This run uses the IHP SG13G2 PDK with a modified .lib file. The gates' delay, capacitance and power values were changed, so the results differ from those of the original IHP SG13G2. The other PDK files (.lef, .gds, wire RC) are unchanged.

**config.mk**
```make
export PLATFORM = ihp-sg13g2
export DESIGN_NAME = servo_seq_ctl_flat
export DESIGN_NICKNAME = d
export VERILOG_FILES = /design/src/rtl/servo_seq_ctl_if.sv /design/src/rtl/servo_seq_ctl.sv /design/src/flat_wrapper.sv
export SDC_FILE = /design/constraint.sdc
export NUM_CORES = 1
export LEC_CHECK = 0
export ABC_CLOCK_PERIOD_IN_PS = 3900
export BUFFER_PORTS_ARGS = -buffer_cell sg13g2_buf_2
export CAP_MARGIN = 20
export CORE_ASPECT_RATIO = 0.8
export CORE_MARGIN = 20
export CORE_UTILIZATION = 30
export DETAILED_ROUTE_END_ITERATION = 7
export GPL_TIMING_DRIVEN = 0
export LIB_FILES = /design/modified/sg13g2_stdcell_typ_1p20V_25C.lib
export PLACE_DENSITY_LB_ADDON = 0.15
export SLEW_MARGIN = 5
export SYNTH_ARGS = -nofsm -noshare
export SYNTH_HDL_FRONTEND = slang
export SYNTH_SLANG_ARGS = --single-unit
```
**constraint.sdc**
```tcl
create_clock -name clk -period 3.9 [get_ports clk]
set_input_delay 0.585 -clock clk [delete_from_list [all_inputs] [get_ports clk]]
set_output_delay 0.585 -clock clk [all_outputs]
set_load 0.1 [all_outputs]
```
**src/rtl/servo_seq_ctl_if.sv**
```systemverilog
// rtl/servo_seq_ctl_if.sv - angle load handshake between sequencer and PWM generator
interface servo_seq_ctl_if;
    logic [7:0] out_angle;
    logic       out_vld;
    logic       out_rdy;

    modport master (output out_angle, output out_vld, input out_rdy);
    modport slave  (input out_angle, input out_vld, output out_rdy);
endinterface

```
**src/rtl/servo_seq_ctl.sv**
```systemverilog
// rtl/servo_seq_ctl.sv - frame-synchronous, rate-limited servo angle sequencer
module servo_seq_ctl #(
    parameter int unsigned FRAME_CYCLES = 240000,
    parameter logic [7:0]  STEP         = 8'd2,
    parameter logic [7:0]  INIT_ANGLE   = 8'd90,
    parameter logic [7:0]  SWEEP_MIN    = 8'd0,
    parameter logic [7:0]  SWEEP_MAX    = 8'd180,
    parameter logic [7:0]  HOLD_FRAMES  = 8'd25
) (
    input  logic                   clk,
    input  logic                   rst_n,
    input  logic                   mode,
    input  logic [7:0]             man_angle,
    output logic                   frame_tick,
    output logic                   sweeping,
    output logic                   ovr,
    servo_seq_ctl_if.master        pwm
);
    localparam int FCW = (FRAME_CYCLES > 1) ? $clog2(FRAME_CYCLES) : 1;
    localparam logic [FCW-1:0] FC_LAST = FCW'(FRAME_CYCLES - 1);

    typedef enum logic [2:0] {MANUAL, SWP_UP, HOLD_HI, SWP_DN, HOLD_LO} state_t;

    logic [FCW-1:0] fc_q, fc_d;
    logic [7:0]     cur_q, cur_d;
    logic [7:0]     hcnt_q, hcnt_d;
    state_t         state_q, state_d;
    logic           vld_q, vld_d;
    logic           ovr_q, ovr_d;
    logic           swp_q, swp_d;

    logic       pending;
    logic [7:0] man_clamped;
    logic [7:0] tgt;
    logic [7:0] diff;
    logic [7:0] hcnt_inc;

    assign frame_tick    = (fc_q == FC_LAST);
    assign pending       = vld_q & ~pwm.out_rdy;
    assign man_clamped   = (man_angle > 8'd180) ? 8'd180 : man_angle;
    assign hcnt_inc      = hcnt_q + 8'd1;
    assign pwm.out_angle = cur_q;
    assign pwm.out_vld   = vld_q;
    assign ovr           = ovr_q;
    assign sweeping      = swp_q;

    always_comb begin
        tgt = cur_q;
        case (state_q)
            MANUAL:  tgt = man_clamped;
            SWP_UP:  tgt = SWEEP_MAX;
            SWP_DN:  tgt = SWEEP_MIN;
            default: tgt = cur_q;
        endcase
    end

    always_comb begin
        fc_d    = frame_tick ? '0 : fc_q + FCW'(1);
        cur_d   = cur_q;
        hcnt_d  = hcnt_q;
        state_d = state_q;
        vld_d   = vld_q;
        ovr_d   = 1'b0;
        diff    = 8'd0;

        if (frame_tick && pending) begin
            // Generator has not taken the previous angle: freeze everything.
            ovr_d = 1'b1;
        end else if (frame_tick) begin
            vld_d = 1'b1;
            if (cur_q < tgt) begin
                diff  = tgt - cur_q;
                cur_d = cur_q + ((diff < STEP) ? diff : STEP);
            end else if (cur_q > tgt) begin
                diff  = cur_q - tgt;
                cur_d = cur_q - ((diff < STEP) ? diff : STEP);
            end

            if (state_q == MANUAL) begin
                if (mode) begin
                    state_d = (cur_d < SWEEP_MAX) ? SWP_UP : SWP_DN;
                    hcnt_d  = 8'd0;
                end
            end else if (!mode) begin
                state_d = MANUAL;
                hcnt_d  = 8'd0;
            end else begin
                case (state_q)
                    SWP_UP: if (cur_d == SWEEP_MAX) begin
                        state_d = HOLD_HI;
                        hcnt_d  = 8'd0;
                    end
                    SWP_DN: if (cur_d == SWEEP_MIN) begin
                        state_d = HOLD_LO;
                        hcnt_d  = 8'd0;
                    end
                    HOLD_HI, HOLD_LO: begin
                        if (hcnt_inc >= HOLD_FRAMES) begin
                            state_d = (state_q == HOLD_HI) ? SWP_DN : SWP_UP;
                            hcnt_d  = 8'd0;
                        end else begin
                            hcnt_d  = hcnt_inc;
                        end
                    end
                    default: state_d = MANUAL;
                endcase
            end
        end else if (vld_q && pwm.out_rdy) begin
            vld_d = 1'b0;
        end

        swp_d = (state_d != MANUAL);
    end

    always_ff @(posedge clk or negedge rst_n) begin
        if (!rst_n) begin
            fc_q    <= '0;
            cur_q   <= INIT_ANGLE;
            hcnt_q  <= 8'd0;
            state_q <= MANUAL;
            vld_q   <= 1'b0;
            ovr_q   <= 1'b0;
            swp_q   <= 1'b0;
        end else begin
            fc_q    <= fc_d;
            cur_q   <= cur_d;
            hcnt_q  <= hcnt_d;
            state_q <= state_d;
            vld_q   <= vld_d;
            ovr_q   <= ovr_d;
            swp_q   <= swp_d;
        end
    end
endmodule

```
**src/flat_wrapper.sv**
```systemverilog
// flat-port wrapper written by rule: the top's interface ports become plain ports
module servo_seq_ctl_flat 
#(
    parameter int unsigned FRAME_CYCLES = 240000,
    parameter logic [7:0]  STEP         = 8'd2,
    parameter logic [7:0]  INIT_ANGLE   = 8'd90,
    parameter logic [7:0]  SWEEP_MIN    = 8'd0,
    parameter logic [7:0]  SWEEP_MAX    = 8'd180,
    parameter logic [7:0]  HOLD_FRAMES  = 8'd25
)
  (clk, rst_n, mode, man_angle, frame_tick, sweeping, ovr, pwm_out_angle, pwm_out_vld, pwm_out_rdy);
  servo_seq_ctl_if pwm_i ();
  input  logic clk;
  input  logic rst_n;
  input  logic mode;
  input  logic [7:0] man_angle;
  output logic frame_tick;
  output logic sweeping;
  output logic ovr;
  output wire logic [$bits(pwm_i.out_angle)-1:0] pwm_out_angle;
  output wire logic [$bits(pwm_i.out_vld)-1:0] pwm_out_vld;
  input wire logic [$bits(pwm_i.out_rdy)-1:0] pwm_out_rdy;
  assign pwm_out_angle = pwm_i.out_angle;
  assign pwm_out_vld = pwm_i.out_vld;
  assign pwm_i.out_rdy = pwm_out_rdy;
  servo_seq_ctl #(.FRAME_CYCLES(FRAME_CYCLES), .STEP(STEP), .INIT_ANGLE(INIT_ANGLE), .SWEEP_MIN(SWEEP_MIN), .SWEEP_MAX(SWEEP_MAX), .HOLD_FRAMES(HOLD_FRAMES)) u_core (.clk(clk), .rst_n(rst_n), .mode(mode), .man_angle(man_angle), .frame_tick(frame_tick), .sweeping(sweeping), .ovr(ovr), .pwm(pwm_i));
endmodule
```
**ihp-sg13g2_excerpts/config.mk**
```make
# Excerpt of ihp-sg13g2/config.mk
# The design's config.mk overrides what is set with ?=.
export DONT_USE_CELLS += \
sg13g2_lgcp_1 \
sg13g2_sighold \
sg13g2_slgcp_1 \
sg13g2_dfrbp_2
export IO_PLACER_V ?= Metal2
export IO_PLACER_H ?= Metal3
export MIN_ROUTING_LAYER    ?= Metal2
export MAX_ROUTING_LAYER    ?= Metal5
```
**ihp-sg13g2_excerpts/tech.lef**
```lef
# Excerpt of ihp-sg13g2/lef/sg13g2_tech.lef
LAYER Metal1
  TYPE ROUTING ;
  DIRECTION HORIZONTAL ;
  PITCH 0.42 ;
  WIDTH 0.16 ;
END Metal1
LAYER Metal2
  TYPE ROUTING ;
  DIRECTION VERTICAL ;
  PITCH 0.48 ;
  WIDTH 0.20 ;
END Metal2
LAYER Metal3
  TYPE ROUTING ;
  DIRECTION HORIZONTAL ;
  PITCH 0.42 ;
  WIDTH 0.20 ;
END Metal3
LAYER Metal4
  TYPE ROUTING ;
  DIRECTION VERTICAL ;
  PITCH 0.48 ;
  WIDTH 0.20 ;
END Metal4
LAYER Metal5
  TYPE ROUTING ;
  DIRECTION HORIZONTAL ;
  PITCH 0.42 ;
  WIDTH 0.20 ;
END Metal5
# Excerpt of ihp-sg13g2/lef/sg13g2_stdcell.lef
SITE CoreSite
  CLASS CORE ;
  SIZE 0.48 BY 3.78 ;
END CoreSite
```
**ihp-sg13g2_excerpts/setRC.tcl**
```tcl
# Excerpt of ihp-sg13g2/setRC.tcl
# kohm/um and pF/um, for estimates until the routed wires are extracted.
set_layer_rc -layer Metal2 -resistance 2.53519E-03 -capacitance 1.69121E-04
set_layer_rc -layer Metal3 -resistance 1.54329E-03 -capacitance 1.82832E-04
set_layer_rc -layer Metal4 -resistance 6.31424E-04 -capacitance 1.66454E-04
set_layer_rc -layer Metal5 -resistance 6.84051E-04 -capacitance 8.57431E-05
set_wire_rc -signal -resistance 2.07259E-03 -capacitance 1.73072E-04
set_wire_rc -clock -resistance 2.48603E-03 -capacitance 1.44812E-04
```
**ihp-sg13g2_excerpts/modified/cells.lib**
```liberty
/* modified .lib: these are not the original PDK's values */
/* An excerpt, not the whole library; the values are the modified ones that the flow read. Cells:
   for some kinds of gate, the type with the most instances after synthesis of the first run. Some
   cells of the worst setup path after layout of the first run are included. Some of that path's
   arcs have their delay table, with only the index points near the path's slews and loads. Where
   several tables fit an arc's edges, the slowest sets its delay; tables that set no delay on this
   path are left out. Further tables are examples, with their first few index points only.
   Everything else is left out. */
/* /design/modified/sg13g2_stdcell_typ_1p20V_25C.lib (modified) */
library (sg13g2_stdcell_typ_1p20V_25C) {
  delay_model : table_lookup;
  capacitive_load_unit (1,pf);
  leakage_power_unit : "1pW";
  time_unit : "1ns";
  voltage_unit : "1V";
  nom_voltage : 1.2;
  power_lut_template (POWER_7x7ds1) {
    variable_1 : input_transition_time;
    variable_2 : total_output_net_capacitance;
  }
  lu_table_template (TIMING_DELAY_7x7ds1) {
    variable_1 : input_net_transition;
    variable_2 : total_output_net_capacitance;
  }
  power_lut_template (passive_POWER_7x1ds1) {
    variable_1 : input_transition_time;
  }
  cell (sg13g2_a21o_1) {
    area : 12.7008;
    pin (X) {
      direction : "output";
      function : "((A1*A2)+B1)";
      timing () {
        related_pin : "B1";
        timing_sense : positive_unate;
        timing_type : combinational;
        when : "(A1 * !A2)";
        cell_rise (TIMING_DELAY_7x7ds1) {
          index_1 ("0.0966, 0.174");
          index_2 ("0.001, 0.0234, 0.039");
          values ( \
            "0.121728, 0.216716, 0.277486", \
            "0.15148, 0.249735, 0.31053" \
          );
        }
      }
    }
    pin (A1) {
      direction : "input";
      capacitance : 0.0025817;
      rise_capacitance : 0.00257448;
      fall_capacitance : 0.00258893;
    }
    pin (A2) {
      direction : "input";
      capacitance : 0.00266697;
      rise_capacitance : 0.00270882;
      fall_capacitance : 0.00262512;
    }
    pin (B1) {
      direction : "input";
      capacitance : 0.00250005;
      rise_capacitance : 0.00256116;
      fall_capacitance : 0.00243894;
    }
  }
  cell (sg13g2_a21oi_1) {
    area : 9.072;
    cell_leakage_power : 114.477;
    pin (Y) {
      direction : "output";
      function : "!((A1*A2)+B1)";
    }
    pin (A1) {
      direction : "input";
      capacitance : 0.00286322;
      rise_capacitance : 0.00283662;
      fall_capacitance : 0.00288982;
    }
    pin (A2) {
      direction : "input";
      capacitance : 0.00289702;
      rise_capacitance : 0.00294103;
      fall_capacitance : 0.002853;
    }
    pin (B1) {
      direction : "input";
      capacitance : 0.00273438;
      rise_capacitance : 0.00280136;
      fall_capacitance : 0.0026674;
    }
  }
  cell (sg13g2_and2_1) {
    area : 9.072;
    cell_leakage_power : 140.362;
    pin (X) {
      direction : "output";
      function : "(A*B)";
      timing () {
        related_pin : "A";
        timing_sense : positive_unate;
        timing_type : combinational;
        cell_rise (TIMING_DELAY_7x7ds1) {
          index_1 ("0.0186, 0.0966, 0.174");
          index_2 ("0.001, 0.0234");
          values ( \
            "0.0623196, 0.126977", \
            "0.092578, 0.15815", \
            "0.112434, 0.178783" \
          );
        }
      }
    }
    pin (A) {
      direction : "input";
      capacitance : 0.00226288;
      rise_capacitance : 0.00226449;
      fall_capacitance : 0.00226126;
    }
    pin (B) {
      direction : "input";
      capacitance : 0.00225715;
      rise_capacitance : 0.00230465;
      fall_capacitance : 0.00220964;
    }
  }
  cell (sg13g2_buf_1) {
    area : 7.2576;
    cell_leakage_power : 156.65;
    pin (X) {
      direction : "output";
      function : "A";
    }
    pin (A) {
      direction : "input";
      capacitance : 0.00169754;
      rise_capacitance : 0.00171955;
      fall_capacitance : 0.00167554;
    }
  }
  cell (sg13g2_buf_2) {
    area : 9.072;
    pin (X) {
      direction : "output";
      function : "A";
      timing () {
        related_pin : "A";
        timing_sense : positive_unate;
        timing_type : combinational;
        cell_rise (TIMING_DELAY_7x7ds1) {
          index_1 ("0.0186, 0.0966, 0.174, 0.3294, 0.6408");
          index_2 ("0.001, 0.0468");
          values ( \
            "0.0504615, 0.113582", \
            "0.0841576, 0.148251", \
            "0.10596, 0.171386", \
            "0.137513, 0.206745", \
            "0.180843, 0.258974" \
          );
        }
      }
    }
    pin (A) {
      direction : "input";
      capacitance : 0.00196444;
      rise_capacitance : 0.00199725;
      fall_capacitance : 0.00193164;
    }
  }
  cell (sg13g2_dfrbpq_1) {
    area : 48.9888;
    cell_leakage_power : 658.566;
    pin (Q) {
      direction : "output";
      function : "IQ";
      timing () {
        related_pin : "CLK";
        timing_sense : non_unate;
        timing_type : rising_edge;
        cell_rise (TIMING_DELAY_7x7ds1) {
          index_1 ("0.0186, 0.0966, 0.174");
          index_2 ("0.001, 0.0234");
          values ( \
            "0.211021, 0.299101", \
            "0.261742, 0.350598", \
            "0.296395, 0.385088" \
          );
        }
      }
    }
    pin (CLK) {
      direction : "input";
      capacitance : 0.00218805;
      rise_capacitance : 0.00234579;
      fall_capacitance : 0.00200402;
      internal_power () {
        rise_power (passive_POWER_7x1ds1) {
          index_1 ("0.0186, 0.0966");
          values ( \
            "0.0143608, 0.0138587" \
          );
        }
      }
    }
    pin (D) {
      direction : "input";
      capacitance : 0.0011215;
      rise_capacitance : 0.00111353;
      fall_capacitance : 0.00112948;
    }
    pin (RESET_B) {
      direction : "input";
      capacitance : 0.00401846;
      rise_capacitance : 0.00402631;
      fall_capacitance : 0.00401192;
    }
    ff (IQ,IQN) {
      clear : "RESET_B'";
      clocked_on : "CLK";
      next_state : "D";
    }
  }
  cell (sg13g2_inv_1) {
    area : 5.4432;
    cell_leakage_power : 59.853;
    pin (Y) {
      direction : "output";
      function : "!(A)";
      timing () {
        related_pin : "A";
        timing_sense : negative_unate;
        timing_type : combinational;
        cell_rise (TIMING_DELAY_7x7ds1) {
          index_1 ("0.0186, 0.0966, 0.174");
          index_2 ("0.001, 0.0234");
          values ( \
            "0.0296132, 0.122252", \
            "0.0573601, 0.183426", \
            "0.0712214, 0.231883" \
          );
        }
      }
    }
    pin (A) {
      direction : "input";
      capacitance : 0.00260938;
      rise_capacitance : 0.00265647;
      fall_capacitance : 0.0025623;
    }
  }
  cell (sg13g2_mux2_1) {
    area : 18.144;
    cell_leakage_power : 251.266;
    pin (X) {
      direction : "output";
      function : "(!S*A0)+(S*A1)";
      timing () {
        related_pin : "A0";
        timing_sense : positive_unate;
        timing_type : combinational;
        cell_rise (TIMING_DELAY_7x7ds1) {
          index_1 ("0.0186, 0.0966");
          index_2 ("0.001, 0.0234, 0.039");
          values ( \
            "0.118977, 0.225328, 0.292176", \
            "0.172459, 0.279311, 0.346305" \
          );
        }
      }
    }
    pin (A0) {
      direction : "input";
      capacitance : 0.00266933;
      rise_capacitance : 0.00271009;
      fall_capacitance : 0.00262856;
    }
    pin (A1) {
      direction : "input";
      capacitance : 0.00276923;
      rise_capacitance : 0.00280982;
      fall_capacitance : 0.00272863;
    }
    pin (S) {
      direction : "input";
      capacitance : 0.0048483;
      rise_capacitance : 0.00489273;
      fall_capacitance : 0.00480387;
    }
  }
  cell (sg13g2_nand2_1) {
    area : 7.2576;
    cell_leakage_power : 78.8082;
    pin (Y) {
      direction : "output";
      function : "!(A*B)";
      timing () {
        related_pin : "A";
        timing_sense : negative_unate;
        timing_type : combinational;
        cell_rise (TIMING_DELAY_7x7ds1) {
          index_1 ("0.0186, 0.0966, 0.174");
          index_2 ("0.001, 0.0234");
          values ( \
            "0.0199918, 0.0764371", \
            "0.0384609, 0.113971", \
            "0.0476778, 0.143711" \
          );
        }
      }
      internal_power () {
        related_pin : "B";
        rise_power (POWER_7x7ds1) {
          index_1 ("0.0186, 0.0966");
          index_2 ("0.001, 0.0234, 0.039");
          values ( \
            "0.00220587, 0.00237271, 0.0023448", \
            "0.00203336, 0.00221878, 0.00222465" \
          );
        }
      }
    }
    pin (A) {
      direction : "input";
      capacitance : 0.00305909;
      rise_capacitance : 0.0031033;
      fall_capacitance : 0.00301487;
    }
    pin (B) {
      direction : "input";
      capacitance : 0.00315681;
      rise_capacitance : 0.00328179;
      fall_capacitance : 0.00303181;
    }
  }
  cell (sg13g2_nor2_1) {
    area : 7.2576;
    cell_leakage_power : 86.2404;
    pin (Y) {
      direction : "output";
      function : "!(A+B)";
    }
    pin (A) {
      direction : "input";
      capacitance : 0.00212848;
      rise_capacitance : 0.00210853;
      fall_capacitance : 0.00214843;
    }
    pin (B) {
      direction : "input";
      capacitance : 0.00204334;
      rise_capacitance : 0.00209494;
      fall_capacitance : 0.00199174;
    }
  }
  cell (sg13g2_nor2b_1) {
    area : 9.072;
    pin (Y) {
      direction : "output";
      function : "!(A+!B_N)";
      timing () {
        related_pin : "B_N";
        timing_sense : positive_unate;
        timing_type : combinational;
        cell_rise (TIMING_DELAY_7x7ds1) {
          index_1 ("0.0186, 0.0966, 0.174");
          index_2 ("0.001, 0.0234, 0.039");
          values ( \
            "0.0718906, 0.203199, 0.292994", \
            "0.105429, 0.236985, 0.327056", \
            "0.126989, 0.258726, 0.348764" \
          );
        }
      }
    }
    pin (A) {
      direction : "input";
      capacitance : 0.00204644;
      rise_capacitance : 0.00209817;
      fall_capacitance : 0.00199471;
    }
    pin (B_N) {
      direction : "input";
      capacitance : 0.00158615;
      rise_capacitance : 0.00160729;
      fall_capacitance : 0.00156502;
    }
  }
  cell (sg13g2_o21ai_1) {
    area : 9.072;
    cell_leakage_power : 110.177;
    pin (Y) {
      direction : "output";
      function : "!((A1+A2)*B1)";
      timing () {
        related_pin : "A1";
        timing_sense : negative_unate;
        timing_type : combinational;
        cell_fall (TIMING_DELAY_7x7ds1) {
          index_1 ("0.0186, 0.0966, 0.174, 0.3294");
          index_2 ("0.001, 0.0234");
          values ( \
            "0.0709043, 0.216318", \
            "0.112015, 0.270129", \
            "0.137526, 0.315636", \
            "0.170549, 0.38946" \
          );
        }
      }
      internal_power () {
        related_pin : "B1";
        rise_power (POWER_7x7ds1) {
          index_1 ("0.0186, 0.0966");
          index_2 ("0.001, 0.0234");
          values ( \
            "0.00167436, 0.0021821", \
            "0.00152273, 0.00194875" \
          );
        }
      }
    }
    pin (A1) {
      direction : "input";
      capacitance : 0.00266352;
      rise_capacitance : 0.0027367;
      fall_capacitance : 0.00259035;
    }
    pin (A2) {
      direction : "input";
      capacitance : 0.00263907;
      rise_capacitance : 0.00278676;
      fall_capacitance : 0.00249139;
    }
    pin (B1) {
      direction : "input";
      capacitance : 0.00253561;
      rise_capacitance : 0.0026067;
      fall_capacitance : 0.00246452;
    }
  }
  cell (sg13g2_or3_1) {
    area : 12.7008;
    cell_leakage_power : 134.115;
    pin (X) {
      direction : "output";
      function : "(A+B+C)";
      timing () {
        related_pin : "B";
        timing_sense : positive_unate;
        timing_type : combinational;
        cell_fall (TIMING_DELAY_7x7ds1) {
          index_1 ("0.0186, 0.0966");
          index_2 ("0.001, 0.0234, 0.039");
          values ( \
            "0.151166, 0.239651, 0.284301", \
            "0.184401, 0.273202, 0.318333" \
          );
        }
      }
    }
    pin (A) {
      direction : "input";
      capacitance : 0.00256829;
      rise_capacitance : 0.00257876;
      fall_capacitance : 0.00255782;
    }
    pin (B) {
      direction : "input";
      capacitance : 0.00250235;
      rise_capacitance : 0.00253874;
      fall_capacitance : 0.00246597;
    }
    pin (C) {
      direction : "input";
      capacitance : 0.00237905;
      rise_capacitance : 0.0024744;
      fall_capacitance : 0.00228371;
    }
  }
  cell (sg13g2_xnor2_1) {
    area : 14.5152;
    cell_leakage_power : 280.464;
    pin (Y) {
      direction : "output";
      function : "!(A^B)";
      timing () {
        related_pin : "A";
        timing_sense : non_unate;
        timing_type : combinational;
        cell_rise (TIMING_DELAY_7x7ds1) {
          index_1 ("0.0186, 0.0966");
          index_2 ("0.001, 0.0234, 0.039");
          values ( \
            "0.0505884, 0.173366, 0.257003", \
            "0.0762022, 0.203282, 0.287257" \
          );
        }
      }
    }
    pin (A) {
      direction : "input";
      capacitance : 0.00399147;
      rise_capacitance : 0.00401504;
      fall_capacitance : 0.00396791;
    }
    pin (B) {
      direction : "input";
      capacitance : 0.0036127;
      rise_capacitance : 0.00362782;
      fall_capacitance : 0.00359758;
    }
  }
}
```
The following results are with the modified .lib, not the original.
Yosys cells after proc, flatten, opt, wreduce, memory -nomap -nowiden
Index checks and enable logic that the tools add are counted.
{"block": "word_totals", "latch_bits": 0, "output_inout_bits": 12, "mem_bits_rw": 0, "rom_bits": 0, "in_bits": 12, "elab_cells": 73, "n_memories": 0, "register_bits": 40}
{"block": "op_classes", "order_cmp": 7, "n_shift": 0, "eq_ne": 10, "n_addsub": 6, "div_mod_pow": 0, "bitwise_logic": 3, "reduce_logical": 10, "mul": 0, "muxes": 30}
{"op": "$mux W8", "n": 13}
{"op": "$pmux W8 S3", "n": 2}
{"op": "$mux W3", "n": 8}
{"op": "$sub A8 B8 Y8", "n": 3}
{"op": "$add A18 B1 Y18 const B", "n": 1}
{"op": "$eq A18 B18 Y1 const B", "n": 1}
{"op": "$mux W18", "n": 1}
{"op": "$lt A8 B2 Y1 const B", "n": 2}
{"op": "$pmux W3 S3", "n": 1}
{"op": "$add A8 B1 Y8 const B", "n": 1}
{"op": "$add A8 B8 Y8", "n": 1}
{"op": "$eq A8 B8 Y1 const B", "n": 1}
{"op": "$ge A8 B5 Y1 const B", "n": 1}
{"op": "$gt A8 B8 Y1", "n": 1}
{"op": "$gt A8 B8 Y1 const B", "n": 1}
{"op": "$logic_not A8 Y1", "n": 1}
{"op": "$lt A8 B8 Y1", "n": 1}
{"op": "$lt A8 B8 Y1 const B", "n": 1}
{"op": "$ne A4 B2 Y1 const B", "n": 2}
{"op": "$eq A3 B2 Y1 const B", "n": 2}
{"op": "$reduce_and A6 Y1", "n": 1}
{"op": "$ne A5 B1 Y1 const B", "n": 1}
{"op": "$mux W2", "n": 2}
{"op": "$reduce_and A2 Y1", "n": 2}
{"op": "11 further kinds", "n": 15}

Logic depth before layout (Yosys ltp)
Gate-level depths: netlist of the first run.
{"block": "depth", "word_depth": 19, "mapped_depth": 19, "depth_no_buf": 14}

Worst setup path before layout of the first run
No wires, ideal clock.
{"block": "synth_timing", "kind": "reg2reg", "from": "reg u_core.cur_q[5], in the netlist u_core.pwm.out_angle[5]", "to": "reg u_core.hcnt_q[2]", "n_path_buf": 3, "setup_slack_ps": 522, "setup_time_ps": 161, "t_arrival_ps": 3217, "synth_period_minus_slack_ps": 3378, "required_time_ps": 3739, "path_stages_with_launch": 18, "path_cell_list": "dfrbpq_1 > buf_1 > inv_1 > nor3_1 > a22oi_1 > mux2_1 > o21ai_1 > nand4_1 > a221oi_1 > buf_2 > nor2_2 > or4_1 > a221oi_1 > o21ai_1 > buf_1 > or3_1 > a21oi_1 > a21o_1"}
{"block": "synth_between", "elab_chain_len": 12, "elab_cells_between_ends": 20, "classes_between": "add/sub (4); order compare (4); eq/ne (3); mux (7); reduce/logical (2)"}
{"element": "from (decl)", "line": "servo_seq_ctl.sv:25", "rtl": "logic [7:0] cur_q, cur_d;"}
{"element": "from (signal assigned)", "line": "servo_seq_ctl.sv:126", "rtl": "cur_q <= cur_d;"}
{"element": "$pmux W8 S3", "line": "servo_seq_ctl.sv:49", "rtl": "case (state_q)"}
{"element": "$sub A8 B8 Y8", "line": "servo_seq_ctl.sv:75", "rtl": "diff = cur_q - tgt;"}
{"element": "$lt A8 B2 Y1", "line": "servo_seq_ctl.sv:76", "rtl": "cur_d = cur_q - ((diff < STEP) ? diff : STEP);"}
{"element": "$mux W8", "line": "servo_seq_ctl.sv:76"}
{"element": "$sub A8 B8 Y8", "line": "servo_seq_ctl.sv:76"}
{"element": "$mux W8", "line": "servo_seq_ctl.sv:74", "rtl": "end else if (cur_q > tgt) begin"}
{"element": "$mux W8 (*)", "line": "servo_seq_ctl.sv:71", "rtl": "if (cur_q < tgt) begin"}
{"element": "$mux W8 (*)", "line": "servo_seq_ctl.sv:69", "rtl": "end else if (frame_tick) begin"}
{"element": "$mux W8 (*)", "line": "servo_seq_ctl.sv:66", "rtl": "if (frame_tick && pending) begin"}
{"element": "$eq A8 B8 Y1 or $logic_not A8 Y1 (tied branches)", "line": "servo_seq_ctl.sv:89, servo_seq_ctl.sv:93"}
{"element": "$ne A4 B2 Y1 (no source line)"}
{"element": "$reduce_and A6 Y1 (no source line) (*)"}
{"element": "to (signal assigned)", "line": "servo_seq_ctl.sv:127", "rtl": "hcnt_q <= hcnt_d;"}
{"element": "to (decl)", "line": "servo_seq_ctl.sv:26", "rtl": "logic [7:0] hcnt_q, hcnt_d;"}
Every way passes the cells marked *; elsewhere a longest branch is shown, timed or not. The select of a mux whose other input is x is not followed.
A chain may end at the register's enable or synchronous reset.

Final worst setup path of the first run
{"block": "layout_timing", "from": "in man_angle[7]", "to": "reg u_core.hcnt_q[3]"}
{"block": "layout_between", "elab_chain_len": 14, "elab_cells_between_ends": 22, "classes_between": "add/sub (4); order compare (5); eq/ne (3); mux (8); reduce/logical (2)"}
{"element": "from (decl)", "line": "flat_wrapper.sv:16", "rtl": "input logic [7:0] man_angle;"}
{"element": "$gt A8 B8 Y1", "line": "servo_seq_ctl.sv:40", "rtl": "assign man_clamped = (man_angle > 8'd180) ? 8'd180 : man_angle;"}
{"element": "$mux W8 (*)", "line": "servo_seq_ctl.sv:40"}
{"element": "$pmux W8 S3 (*)", "line": "servo_seq_ctl.sv:49"}
{"element": "$sub A8 B8 Y8", "line": "servo_seq_ctl.sv:75"}
{"element": "$lt A8 B2 Y1", "line": "servo_seq_ctl.sv:76"}
{"element": "$mux W8", "line": "servo_seq_ctl.sv:76"}
{"element": "$sub A8 B8 Y8", "line": "servo_seq_ctl.sv:76"}
{"element": "$mux W8", "line": "servo_seq_ctl.sv:74"}
{"element": "$mux W8 (*)", "line": "servo_seq_ctl.sv:71"}
{"element": "$mux W8 (*)", "line": "servo_seq_ctl.sv:69"}
{"element": "$mux W8 (*)", "line": "servo_seq_ctl.sv:66"}
{"element": "$eq A8 B8 Y1 or $logic_not A8 Y1 (tied branches)", "line": "servo_seq_ctl.sv:89, servo_seq_ctl.sv:93"}
{"element": "$ne A4 B2 Y1 (no source line)"}
{"element": "$reduce_and A6 Y1 (no source line) (*)"}
Marks and branches as above.

Cells and area after synthesis of the first run, for the excerpt's cell types
{"cell_type": "nand2_1", "n": 45, "area_um2": 326.6}
{"cell_type": "nor2_1", "n": 45, "area_um2": 326.6}
{"cell_type": "o21ai_1", "n": 41, "area_um2": 372.0}
{"cell_type": "dfrbpq_1", "n": 37, "area_um2": 1812.6}
{"cell_type": "inv_1", "n": 28, "area_um2": 152.4}
{"cell_type": "buf_1", "n": 26, "area_um2": 188.7}
{"cell_type": "a21oi_1", "n": 22, "area_um2": 199.6}
{"cell_type": "xnor2_1", "n": 17, "area_um2": 246.8}
{"cell_type": "and2_1", "n": 16, "area_um2": 145.2}
{"cell_type": "a21o_1", "n": 13, "area_um2": 165.1}
{"cell_type": "or3_1", "n": 10, "area_um2": 127.0}
{"cell_type": "mux2_1", "n": 7, "area_um2": 127.0}
{"cell_type": "buf_2", "n": 7, "area_um2": 63.5}
{"cell_type": "nor2b_1", "n": 6, "area_um2": 54.4}
{"cell_type": "other types (20)", "n": 132, "area_um2": 1520.1}
{"cell_type": "total", "n": 452, "area_um2": 5827.4}

Slew, load and delay along the final worst setup path of the first run
Loads are pin plus wire capacitance. Wire resistance can move a delay away from a plain table lookup.
{"block": "layout_launch", "kind": "in2reg", "input_arrival_ns": 0.5850}
{"cell_type": "buf_8", "arc": "A->X", "edges": "rise->rise", "wire_delay_in_ns": 0.0001, "in_slew_ns": 0.0001, "fanout": 5, "load_cap_pF": 0.0267, "cell_delay_ns": 0.0511, "t_out_ns": 0.6362}
{"cell_type": "buf_2", "arc": "A->X", "edges": "rise->rise", "wire_delay_in_ns": 0.0003, "in_slew_ns": 0.0227, "fanout": 3, "load_cap_pF": 0.0147, "cell_delay_ns": 0.0710, "t_out_ns": 0.7075}
{"cell_type": "buf_1", "arc": "A->X", "edges": "rise->rise", "wire_delay_in_ns": 0.0002, "in_slew_ns": 0.0363, "fanout": 8, "load_cap_pF": 0.0339, "cell_delay_ns": 0.1369, "t_out_ns": 0.8446}
{"cell_type": "nor2b_1", "arc": "B_N->Y", "edges": "rise->rise", "wire_delay_in_ns": 0.0002, "in_slew_ns": 0.1292, "fanout": 1, "load_cap_pF": 0.0031, "cell_delay_ns": 0.1270, "t_out_ns": 0.9718}
{"cell_type": "a21oi_1", "arc": "B1->Y", "edges": "rise->fall", "wire_delay_in_ns": 0.0000, "in_slew_ns": 0.0597, "fanout": 1, "load_cap_pF": 0.0031, "cell_delay_ns": 0.0558, "t_out_ns": 1.0276}
{"cell_type": "o21ai_1", "arc": "A1->Y", "edges": "fall->rise", "wire_delay_in_ns": 0.0000, "in_slew_ns": 0.0821, "fanout": 1, "load_cap_pF": 0.0151, "cell_delay_ns": 0.2914, "t_out_ns": 1.3191}
{"cell_type": "buf_1", "arc": "A->X", "edges": "rise->rise", "wire_delay_in_ns": 0.0003, "in_slew_ns": 0.2788, "fanout": 3, "load_cap_pF": 0.0122, "cell_delay_ns": 0.1420, "t_out_ns": 1.4614}
{"cell_type": "buf_1", "arc": "A->X", "edges": "rise->rise", "wire_delay_in_ns": 0.0001, "in_slew_ns": 0.0575, "fanout": 8, "load_cap_pF": 0.0299, "cell_delay_ns": 0.1350, "t_out_ns": 1.5966}
{"cell_type": "nor2b_1", "arc": "B_N->Y", "edges": "rise->rise", "wire_delay_in_ns": 0.0004, "in_slew_ns": 0.1148, "fanout": 1, "load_cap_pF": 0.0049, "cell_delay_ns": 0.1336, "t_out_ns": 1.7306}
{"cell_type": "a22oi_1", "arc": "B2->Y", "edges": "rise->fall", "wire_delay_in_ns": 0.0000, "in_slew_ns": 0.0599, "fanout": 1, "load_cap_pF": 0.0038, "cell_delay_ns": 0.0849, "t_out_ns": 1.8155}
{"cell_type": "a221oi_1", "arc": "A1->Y", "edges": "fall->rise", "wire_delay_in_ns": 0.0000, "in_slew_ns": 0.0890, "fanout": 1, "load_cap_pF": 0.0038, "cell_delay_ns": 0.2210, "t_out_ns": 2.0365}
{"cell_type": "buf_2", "arc": "A->X", "edges": "rise->rise", "wire_delay_in_ns": 0.0000, "in_slew_ns": 0.1628, "fanout": 5, "load_cap_pF": 0.0219, "cell_delay_ns": 0.1324, "t_out_ns": 2.1689}
{"cell_type": "nor2_1", "arc": "A->Y", "edges": "rise->fall", "wire_delay_in_ns": 0.0003, "in_slew_ns": 0.0524, "fanout": 4, "load_cap_pF": 0.0172, "cell_delay_ns": 0.0802, "t_out_ns": 2.2494}
{"cell_type": "nor4_2", "arc": "A->Y", "edges": "fall->rise", "wire_delay_in_ns": 0.0001, "in_slew_ns": 0.0675, "fanout": 4, "load_cap_pF": 0.0205, "cell_delay_ns": 0.2442, "t_out_ns": 2.4937}
{"cell_type": "o21ai_1", "arc": "A1->Y", "edges": "rise->fall", "wire_delay_in_ns": 0.0006, "in_slew_ns": 0.2276, "fanout": 2, "load_cap_pF": 0.0076, "cell_delay_ns": 0.2056, "t_out_ns": 2.6998}
{"cell_type": "a221oi_1", "arc": "B1->Y", "edges": "fall->rise", "wire_delay_in_ns": 0.0001, "in_slew_ns": 0.1290, "fanout": 1, "load_cap_pF": 0.0047, "cell_delay_ns": 0.2298, "t_out_ns": 2.9297}
{"cell_type": "buf_2", "arc": "A->X", "edges": "rise->rise", "wire_delay_in_ns": 0.0000, "in_slew_ns": 0.1786, "fanout": 3, "load_cap_pF": 0.0208, "cell_delay_ns": 0.1349, "t_out_ns": 3.0647}
{"cell_type": "o21ai_1", "arc": "A1->Y", "edges": "rise->fall", "wire_delay_in_ns": 0.0007, "in_slew_ns": 0.0511, "fanout": 1, "load_cap_pF": 0.0024, "cell_delay_ns": 0.0973, "t_out_ns": 3.1626}
{"cell_type": "buf_1", "arc": "A->X", "edges": "fall->fall", "wire_delay_in_ns": 0.0000, "in_slew_ns": 0.0642, "fanout": 5, "load_cap_pF": 0.0181, "cell_delay_ns": 0.1029, "t_out_ns": 3.2656}
{"cell_type": "or3_1", "arc": "B->X", "edges": "fall->fall", "wire_delay_in_ns": 0.0002, "in_slew_ns": 0.0582, "fanout": 1, "load_cap_pF": 0.0047, "cell_delay_ns": 0.1826, "t_out_ns": 3.4485}
{"cell_type": "a21oi_1", "arc": "A2->Y", "edges": "fall->rise", "wire_delay_in_ns": 0.0000, "in_slew_ns": 0.0458, "fanout": 1, "load_cap_pF": 0.0031, "cell_delay_ns": 0.1084, "t_out_ns": 3.5568}
{"cell_type": "a21o_1", "arc": "B1->X", "edges": "rise->rise", "wire_delay_in_ns": 0.0000, "in_slew_ns": 0.1123, "fanout": 1, "load_cap_pF": 0.0022, "cell_delay_ns": 0.1331, "t_out_ns": 3.6899}
{"block": "layout_capture", "t_arrival_ns": 3.6900, "required_time_ns": 3.8756, "setup_slack_ns": 0.1857}

The following results are with the modified .lib, not the original.
==> results of run 1 <==
## critical path, delay by kind of cell
kind            cells  cell delay (ps)
compound gates      9             1430
simple gates        5              760
buf+inv             8              900
## kinds of logic (layout without fill, tap and decap cells)
family	Yosys count	after routing	share of synthesized area (%)
muxes	7	7	2.179
buffers and inverters	66	140	8.687
xor gates and xnor gates	23	23	5.729
and+or+nand+nor	216	216	33.63
AOI/OAI and AO/OA	103	103	18.67
DFF	37	37	31.10
## sequential cells by signal, indices dropped and copies added, names as in the netlist
register,flops
u_core.fc_q,18
u_core.sweeping,1
u_core.pwm.out_vld,1
u_core.hcnt_q,5
u_core.state_q,3
u_core.pwm.out_angle,8
u_core.ovr,1
## cells in the mapped netlist
cell type | number | area [um^2]
nor3_1 | 14 | 127.0
a22oi_1 | 11 | 119.3
nor2_2 | 1 | 10.89
or3_1 | 10 | 127.0
nand2b_1 | 13 | 117.9
nand4_1 | 13 | 141.5
inv_2 | 1 | 7.258
a21o_1 | 13 | 165.1
dfrbpq_1 | 37 | 1813
xnor2_1 | 17 | 246.8
o21ai_1 | 41 | 372.0
a21oi_1 | 22 | 199.6
inv_1 | 28 | 152.4
nor3_2 | 1 | 16.33
buf_1 | 26 | 188.7
nand3b_1 | 3 | 38.10
nor4_1 | 5 | 54.43
buf_2 | 7 | 63.50
nand2_2 | 1 | 10.89
nor2b_1 | 6 | 54.43
mux2_1 | 7 | 127.0
nor2_1 | 45 | 326.6
and4_1 | 2 | 29.03
and2_1 | 16 | 145.2
and3_1 | 4 | 50.80
xor2_1 | 6 | 87.09
buf_8 | 4 | 94.35
nand2_1 | 45 | 326.6
a221oi_1 | 14 | 203.2
a21oi_2 | 2 | 29.03
or4_1 | 4 | 58.06
or2_1 | 8 | 72.58
nor4_2 | 2 | 43.55
nand3_1 | 23 | 208.7
## stage by stage
step | instance area, um^2 | hold WS, ps | setup TNS [ps]
after global routing | 6584 | 359.0 | -33.38
after global placement | 5982 | 334.6 | -982.6
final | 6584 | 340.7 | 0
after CTS | 6403 | 346.2 | 0
after floorplan | 5828 | 320.5 | 0
after detailed placement | 6127 | 337.6 | -1702
## power by group
group / internal [W] / switching, W
registers: 0.000658 / 0.0000000000000000000114
clock network: 0.000235 / 0.0000840
logic: 0.0000128 / 0.0000155
total: 0.000906 / 0.0000995
## area by class of cell
| cell class | instances | area share (%) |
|---|---|---|
| multi-input cells | 349 | 53.73 |
| inverters | 29 | 2.425 |
| clock buffers | 9 | 3.224 |
| plain buffers | 37 | 5.291 |
| repair buffers | 62 | 7.550 |
| clock inverters | 3 | 0.2480 |
| flip-flops and latches | 37 | 27.53 |
## metal layers
metal   routed length, um  track usage (%)
Metal5                  0                0
Metal2               6371            12.37
Metal3               6198            9.416
Metal4                236                0
## final timing paths
kind | from | end
worst max-delay path | man_angle[7] | u_core.hcnt_q[3]
worst max register to register | u_core.state_q[1] | u_core.hcnt_q[3]
worst min register to register | u_core.fc_q[2] | u_core.fc_q[2]
worst min-delay path | u_core.fc_q[2] | u_core.fc_q[2]
max in group asynchronous | rst_n | u_core.pwm.out_angle[6]
min in group asynchronous | rst_n | u_core.pwm.out_angle[2]
## repair_timing
item	4_1_cts	5_1_grt
hold endpoints to repair	0	0
pin swaps	5	22
hold buffers	0	0
setup buffers	5	20
setup endpoints to repair	6	7
gates resized for setup	1	6
## cells in the final DEF (no fill, tap or decap), types with 14 or more instances in the layout
cell | Yosys | layout
inv_1 | 28 | 31
dfrbpq_1 | 37 | 37
nand2_1 | 45 | 44
nor2_1 | 45 | 45
and2_1 | 16 | 16
o21ai_1 | 41 | 41
xnor2_1 | 17 | 17
a21oi_1 | 22 | 20
a221oi_1 | 14 | 14
nand3_1 | 23 | 23
buf_1 | 26 | 61
buf_2 | 7 | 34
==> results_dict.tcl, run 1 <==
set metrics [dict create \
    outcome "finished clean" \
    drc_errors 0 \
    hold_violations 0 \
    track_usage_pct 5.358 \
    dieWidth_um 195.8 \
    post-route-period-util_pct 95.24 \
    skew_ps 1.837 \
    ant_nets 0 \
    tap_cells 0 \
    path_max_fanout 8 \
    setup_viol 0 \
    preCtsSetupSlack_ps -319.4 \
    final_util_pct 35.00 \
    core_um2 18810 \
    clk_latency_ps 140 \
    crit_required_ps 3880 \
    routed_wl_um 12810 \
    wire_per_inst_um 24.35 \
    crit_arrival_ps 3690 \
    hold_class "reg -> reg" \
    end_kind "register" \
    crit_type "in -> reg" \
    synth_nets 464 \
    grt_max_degree 9 \
    ir_drop_v 0.001603 \
    power_density_nw_per_um2 152.8 \
    yosys_warnings 1 \
    maxCapViolCount 0 \
    fp.dieH_um 164.7 \
    netlist_instances 452 \
    regToRegSetupSlack_ps 290 \
    critPathMostFrequentCell "buf_1" \
    path_cells "buf_8 -> buf_2 -> buf_1 -> nor2b_1 -> a21oi_1 -> o21ai_1 -> buf_1 -> buf_1 -> nor2b_1 -> a22oi_1 -> a221oi_1 -> buf_2 -> nor2_1 -> nor4_2 -> o21ai_1 -> a221oi_1 -> buf_2 -> o21ai_1 -> buf_1 -> or3_1 -> a21oi_1 -> a21o_1" \
    holdPathStages 1 \
    finalCriticalPeriod_ps 3714 \
    gp_congestion 0.4545 \
    mappedNetlistArea_um2 5828 \
    top_level_ports 24 \
    nFillCells 1282 \
    synth-seq-cells 37 \
    cts_root_buffer "buf_8" \
    antennaDiodeCount 0 \
    drt_first_pass_iters 4 \
    rows 32 \
    drt_iter0_drc 138 \
    vias 3331 \
    dpl.hpwl_um 10390 \
    grt_pass1_vias 3301 \
    rr_worst_depth 23 \
    p_leak_nw 800.6 \
    overflow 0 \
    area_delta_synth_final_pct 12.98 \
    slowest_stage "o21ai_1" \
    numCtsBuffers 9 \
    final_nets 537 \
    worst_slew_pin_slew_ps 278.8 \
    final_max_slew_viol_count 0 \
    drv_fanout 0 \
    multi_input_area_um2 3538 \
    relSlewSlack_pct 88.88 \
    ff_latch_area_um2 1813 \
    floorplan.initialDensity_pct 30.98 \
    max_freq_mhz 269.2 \
    critical_path.startpoint_type "input pin" \
    slowest_delay_ps 290 \
    synth_cell_types 34 \
    viasPerCell 6.333 \
    antenna_found_initial 0 \
    p_total_w 0.001006 \
    clock_tree.buffer_depth 2 \
    grt_pass1_wl_um 20310 \
    syn_area_per_cell_um2 12.89 \
    seq_area_frac_synth_pct 31.10 \
    drive_gt1_share_pct 11.41 \
    h-tree-depth 3 \
    final_cells 526 \
    io_buffers 17 \
    place_inst 489 \
    tritoncts "done" \
    clkSlewWorstSetupHoldPaths_ps 20 \
    die_area_um2 32250 \
    fin_ws_ps 185.7 \
    clock-sinks 37 \
]
Note: power is estimated with default switching activity, not from simulation.
==> inputs of run 2 (changes only) <==
--- a/config.mk
+++ b/config.mk
@@ -15,6 +15,7 @@
 export GPL_TIMING_DRIVEN = 0
 export LIB_FILES = /design/modified/sg13g2_stdcell_typ_1p20V_25C.lib
 export PLACE_DENSITY_LB_ADDON = 0.15
+export SETUP_SLACK_MARGIN = 0.4
 export SLEW_MARGIN = 5
 export SYNTH_ARGS = -nofsm -noshare
 export SYNTH_HDL_FRONTEND = slang
The following results are with the modified .lib, not the original.
==> run 2 against run 1 <==
Against the previous run: via count grew 6.0%; routed wire length grew 6.1%; non-clock buffer count grew 44; sequential share of layout area shrank 1.9 points; clock power is essentially flat; final cell count grew 8.4%; fmax grew 5.1%.
==> results_dict.tcl, run 2 (synthesis gave the netlist of run 1 again) <==
set metrics [dict create \
    critPathMostFrequentCell "buf_1" \
    die_area_um2 32250 \
    rsz0062_at_grt "yes" \
    ir_drop_v 0.01162 \
    final_cells 570 \
    multi_input_area_um2 3582 \
    p_total_w 0.001013 \
    hold_buffers 0 \
    area_delta_synth_final_pct 21.45 \
    rows 32 \
    fp.dieH_um 164.7 \
    regMostFlops "u_core.fc_q" \
    antennaDiodeCount 0 \
    routed_wl_um 13590 \
    crit_arrival_ps 3510 \
    power_density_nw_per_um2 143.1 \
    holdWs_ps 340.3 \
    worst_slew_pin_slew_ps 260.7 \
    cts_root_buffer "buf_8" \
    numCtsBuffers 9 \
    floorplan.initialDensity_pct 30.98 \
    track_usage_pct 5.516 \
    drt_iter0_drc 193 \
    outcome "finished clean" \
    crit_type "in -> reg" \
    viasPerCell 6.195 \
    skew_ps 1.829 \
    clock-sinks 37 \
    slowest_stage "o21ai_1" \
    h-tree-depth 3 \
    post-route-period-util_pct 90.59 \
    grt_pass1_vias 3389 \
    largest_reg_flops 18 \
    path_max_fanout 6 \
    clk_latency_ps 140 \
    place_inst 489 \
    antenna_found_initial 0 \
    relSlewSlack_pct 89.60 \
    overflow 0 \
    final_nets 581 \
    wire_per_inst_um 23.85 \
    critical_path.startpoint_type "input pin" \
    ant_nets 0 \
    drv_fanout 0 \
    end_kind "register" \
    gp_congestion 0.4545 \
    finalCriticalPeriod_ps 3533 \
    tritoncts "done" \
    dieWidth_um 195.8 \
    drc_errors 0 \
    vias 3531 \
    core_um2 18810 \
    final_cell_mix "buf_1 (88), buf_2 (46), nand2_1 (44)" \
    grt_max_degree 9 \
    maxCapViolCount 0 \
    max_freq_mhz 283.0 \
    hold_class "reg -> reg" \
    hold_violations 0 \
    nFillCells 1269 \
    clock_tree.buffer_depth 2 \
    io_buffers 17 \
    setup_viol 0 \
    final_max_slew_viol_count 0 \
    p_leak_nw 780.1 \
    mostFrequentLayoutCell "buf_1" \
    slowest_delay_ps 210 \
    drive_gt1_share_pct 15.26 \
    tap_cells 0 \
    ff_latch_area_um2 1813 \
    grt_pass1_wl_um 20970 \
    clkSlewWorstSetupHoldPaths_ps 20 \
    drt_first_pass_iters 4 \
    top_level_ports 24 \
    dpl.hpwl_um 10390 \
    crit_required_ps 3870 \
    tns_ps 0 \
]
-- run 2: final cells by class --
class                   instances  share of cell area, %
multi-input cells             349                  50.60
plain buffers                  37                  5.383
repair buffers                106                  12.89
flip-flops and latches         37                  25.61
inverters                      29                  2.281
clock inverters                 3                 0.2307
clock buffers                   9                  2.999
-- run 2: stage by stage --
stage	setup WS [ps]	utilization, %	area (um^2)
global placement	-180.6	31.80	5982
detailed placement	-319.4	32.57	6127
finish	367.0	37.63	7078
global route	121.7	37.63	7078
floorplan	521.7	-	5828
CTS	393.4	35.46	6672
-- run 2: path summary, 6_finish.rpt --
path                                            to  slack (ps)              start  cells past startpoint
min reg2reg                         u_core.fc_q[3]         340     u_core.fc_q[3]                      1
min in group asynchronous  u_core.pwm.out_angle[2]         800              rst_n                      2
max reg2reg                       u_core.hcnt_q[2]         490  u_core.state_q[1]                     25
max in group asynchronous  u_core.pwm.out_angle[6]        2640              rst_n                      4
min                                 u_core.fc_q[3]         340     u_core.fc_q[3]                      1
max                                u_core.sweeping         370       man_angle[6]                     29
-- run 2: routing by layer --
layer   part of all wire [%]  wire length (um)  global-route usage, %
Metal2                    50              6765                  12.89
Metal3                    47              6372                  9.543
Metal4                   3.3               443                0.05696
Metal5                 0.081                11                      0
-- run 2: power by group --
group	internal [W]	switching [W]	total, W
Sequential	0.000658	0.0000000000000000000123	0.000658
Clock	0.000235	0.0000844	0.000320
Combinational	0.0000184	0.0000163	0.0000348
Total	0.000911	0.000101	0.00101
-- run 2: critical path, delay by kind of cell --
kind	cells	cell delay (ps)
AOI/OAI and AO/OA	7	1130
buffers and inverters	16	1130
and+or+nand+nor	6	650
-- run 2: timing repair --
| action | in CTS | in global routing |
|---|---|---|
| pin swaps | 37 | 44 |
| setup buffers | 35 | 34 |
| setup endpoints to repair | 9 | 8 |
| gates resized for setup | 13 | 24 |
==> inputs of run 3 (changes only) <==
--- a/config.mk
+++ b/config.mk
@@ -9,8 +9,8 @@
 export BUFFER_PORTS_ARGS = -buffer_cell sg13g2_buf_2
 export CAP_MARGIN = 20
 export CORE_ASPECT_RATIO = 0.8
-export CORE_MARGIN = 20
 export CORE_UTILIZATION = 30
+export CTS_CLUSTER_SIZE = 4
 export DETAILED_ROUTE_END_ITERATION = 7
 export GPL_TIMING_DRIVEN = 0
 export LIB_FILES = /design/modified/sg13g2_stdcell_typ_1p20V_25C.lib
The following results are with the modified .lib, not the original.
==> run 3 against run 2 <==
Against the previous run: sequential power hardly changed; sequential share of layout area is 0.98 points higher; worst hold slack better by 7.9 ps; core utilization is 1.4 points lower; sequential cell count stayed put; clock power is 1% higher; critical path type unchanged; largest power group unchanged.
==> results_dict.tcl, run 3 (synthesis gave the netlist of run 1 again) <==
set metrics [dict create \
    outcome "finished clean" \
    overflow 0 \
    rows 32 \
    power_density_nw_per_um2 149.0 \
    max_freq_mhz 284.2 \
    dpl.hpwl_um 10350 \
    track_usage_pct 5.779 \
    crit_arrival_ps 3500 \
    drv_fanout 0 \
    io_buffers 17 \
    post-route-period-util_pct 90.22 \
    routed_wl_um 13310 \
    finalCriticalPeriod_ps 3519 \
    critical_path.startpoint_type "input pin" \
    path_cells "buf_16 -> buf_16 -> buf_1 -> a21oi_2 -> a21oi_2 -> a221oi_1 -> buf_2 -> o21ai_1 -> a21o_1 -> nand4_1 -> buf_1 -> buf_1 -> a221oi_1 -> mux2_1 -> nor3_2 -> a221oi_1 -> buf_2 -> o21ai_1 -> buf_2 -> or3_1 -> a21oi_1 -> a21o_1" \
    top_level_ports 24 \
    maxCapViolCount 0 \
    viasPerCell 6.367 \
    tritoncts "done" \
    wl_metal2_um 6420 \
    ir_drop_v 0.004171 \
    regMostFlops "u_core.fc_q" \
    clock_tree.buffer_depth 2 \
    hold_violations 0 \
    grt_max_degree 9 \
    cts_root_buffer "buf_8" \
    fp.dieH_um 159.7 \
    final_cell_mix "buf_1 (75), nor2_1 (45), nand2_1 (43)" \
    gp_congestion 0.4462 \
    relSlewSlack_pct 88.38 \
    rsz0062_at_grt "yes" \
    drive_gt1_share_pct 12.61 \
    wire_per_inst_um 24.33 \
    endpoint "u_core.hcnt_q[3]" \
    drc_errors 0 \
    slowest_delay_ps 330 \
    tap_cells 0 \
    path_max_fanout 6 \
    route.metal4.wl_um 543 \
    antenna_found_initial 0 \
    crit_start "man_angle[6]" \
    clock-sinks 37 \
    antennaDiodeCount 0 \
    p_leak_nw 794.6 \
    nFillCells 1250 \
    area_delta_synth_final_pct 16.97 \
    slowest_stage "mux2_1" \
    metal3_length_um 6347 \
    final_max_slew_viol_count 0 \
    reg2reg_from "u_core.state_q[1]" \
    grt_pass1_vias 3412 \
    rr_worst_depth 25 \
    mostFrequentLayoutCell "buf_1" \
    end_kind "register" \
    hold_class "reg -> reg" \
    dieWidth_um 190.8 \
    numCtsBuffers 9 \
    h-tree-depth 3 \
    die_area_um2 30470 \
    clk_latency_ps 140 \
    drt_first_pass_iters 4 \
    core_um2 18810 \
    largest_reg_flops 18 \
    final_util_pct 36.24 \
    drt_iter0_drc 275 \
    final_nets 558 \
    clkSlewWorstSetupHoldPaths_ps 20 \
    vias 3483 \
    worst_slew_pin_slew_ps 291.4 \
    setup_viol 0 \
    ant_nets 0 \
    regToRegSetupSlack_ps 450 \
    skew_ps 1.122 \
    rr_endpoint "u_core.hcnt_q[3]" \
    grt_pass1_wl_um 20660 \
    crit_type "in -> reg" \
    hold_buffers 0 \
    crit_required_ps 3880 \
    min-delay-start "u_core.fc_q[14]" \
    p_total_w 0.001016 \
    floorplan.initialDensity_pct 30.98 \
]
-- run 3: cell types whose count changed in the layout (fill, tap and decap cells not counted), moves of 2 or more --
cell,change
a21oi_1,+3
a21oi_2,-3
buf_1,-13
buf_2,-6
buf_4,-2
buf_8,-2
nor2_1,+3
nor2_2,-3
-- run 3: repair_timing --
action | 4_1_cts | 5_1_grt
setup buffers | 32 | 13
endpoints found under the setup margin | 9 | 9
pin swaps | 27 | 26
gates resized for setup | 13 | 6
-- run 3: worst min path at each step --
stage	endpoint	slack (ps)	cells after the start
final	u_core.fc_q[14]	350	1
after global routing	u_core.fc_q[3]	360	1
after CTS	u_core.fc_q[6]	350	1
after detailed placement	u_core.fc_q[6]	340	1
after global placement	u_core.fc_q[3]	330	1
after floorplan	u_core.fc_q[3]	320	1
-- run 3: per-layer routing --
layer | GRT usage [%] | vias to the layer above | part of all wire [%]
Metal1 | - | 1786 | -
Metal4 | 0.02894 | 0 | 4.1
Metal5 | 0 | - | 0
Metal3 | 10.19 | 104 | 48
Metal2 | 13.14 | 1593 | 48
-- run 3: metrics by stage --
step | hold WS (ps) | std cells | instance area [um^2] | setup WS [ps] | TNS (ps)
4_1_cts | 346.9 | 534 | 6661 | 407.8 | 0
6_report | 348.2 | 547 | 6817 | 381.4 | 0
5_1_grt | 361.9 | 547 | 6817 | 97.70 | 0
2_1_floorplan | 320.5 | 452 | 5828 | 521.7 | 0
3_3_place_gp | 334.0 | 469 | 5982 | -154.7 | -828.3
3_5_place_dp | 341.3 | 490 | 6134 | -287.6 | -1640
-- run 3: power by group --
part	internal, W	total [W]	switching, W
Sequential	0.000658	0.000658	0.0000000000000000000113
Combinational	0.0000177	0.0000344	0.0000166
Clock	0.000235	0.000324	0.0000877
-- run 3: area by class of cell --
| class | instances | area, um^2 | share of cell area (%) |
|---|---|---|---|
| Buffer | 37 | 375.6 | 5.510 |
| Clock inverter | 3 | 16.33 | 0.2396 |
| Inverter | 29 | 159.7 | 2.342 |
| Sequential cell | 37 | 1813 | 26.59 |
| Clock buffer | 9 | 212.3 | 3.114 |
| Multi-Input combinational cell | 349 | 3547 | 52.04 |
| Timing Repair Buffer | 83 | 693.1 | 10.17 |
-- run 3: worst max-delay path, delay by kind of cell --
family | cells | cell delay, ps
compound gates | 10 | 1540
buf+inv | 8 | 630
mux | 1 | 330
simple gates | 3 | 390
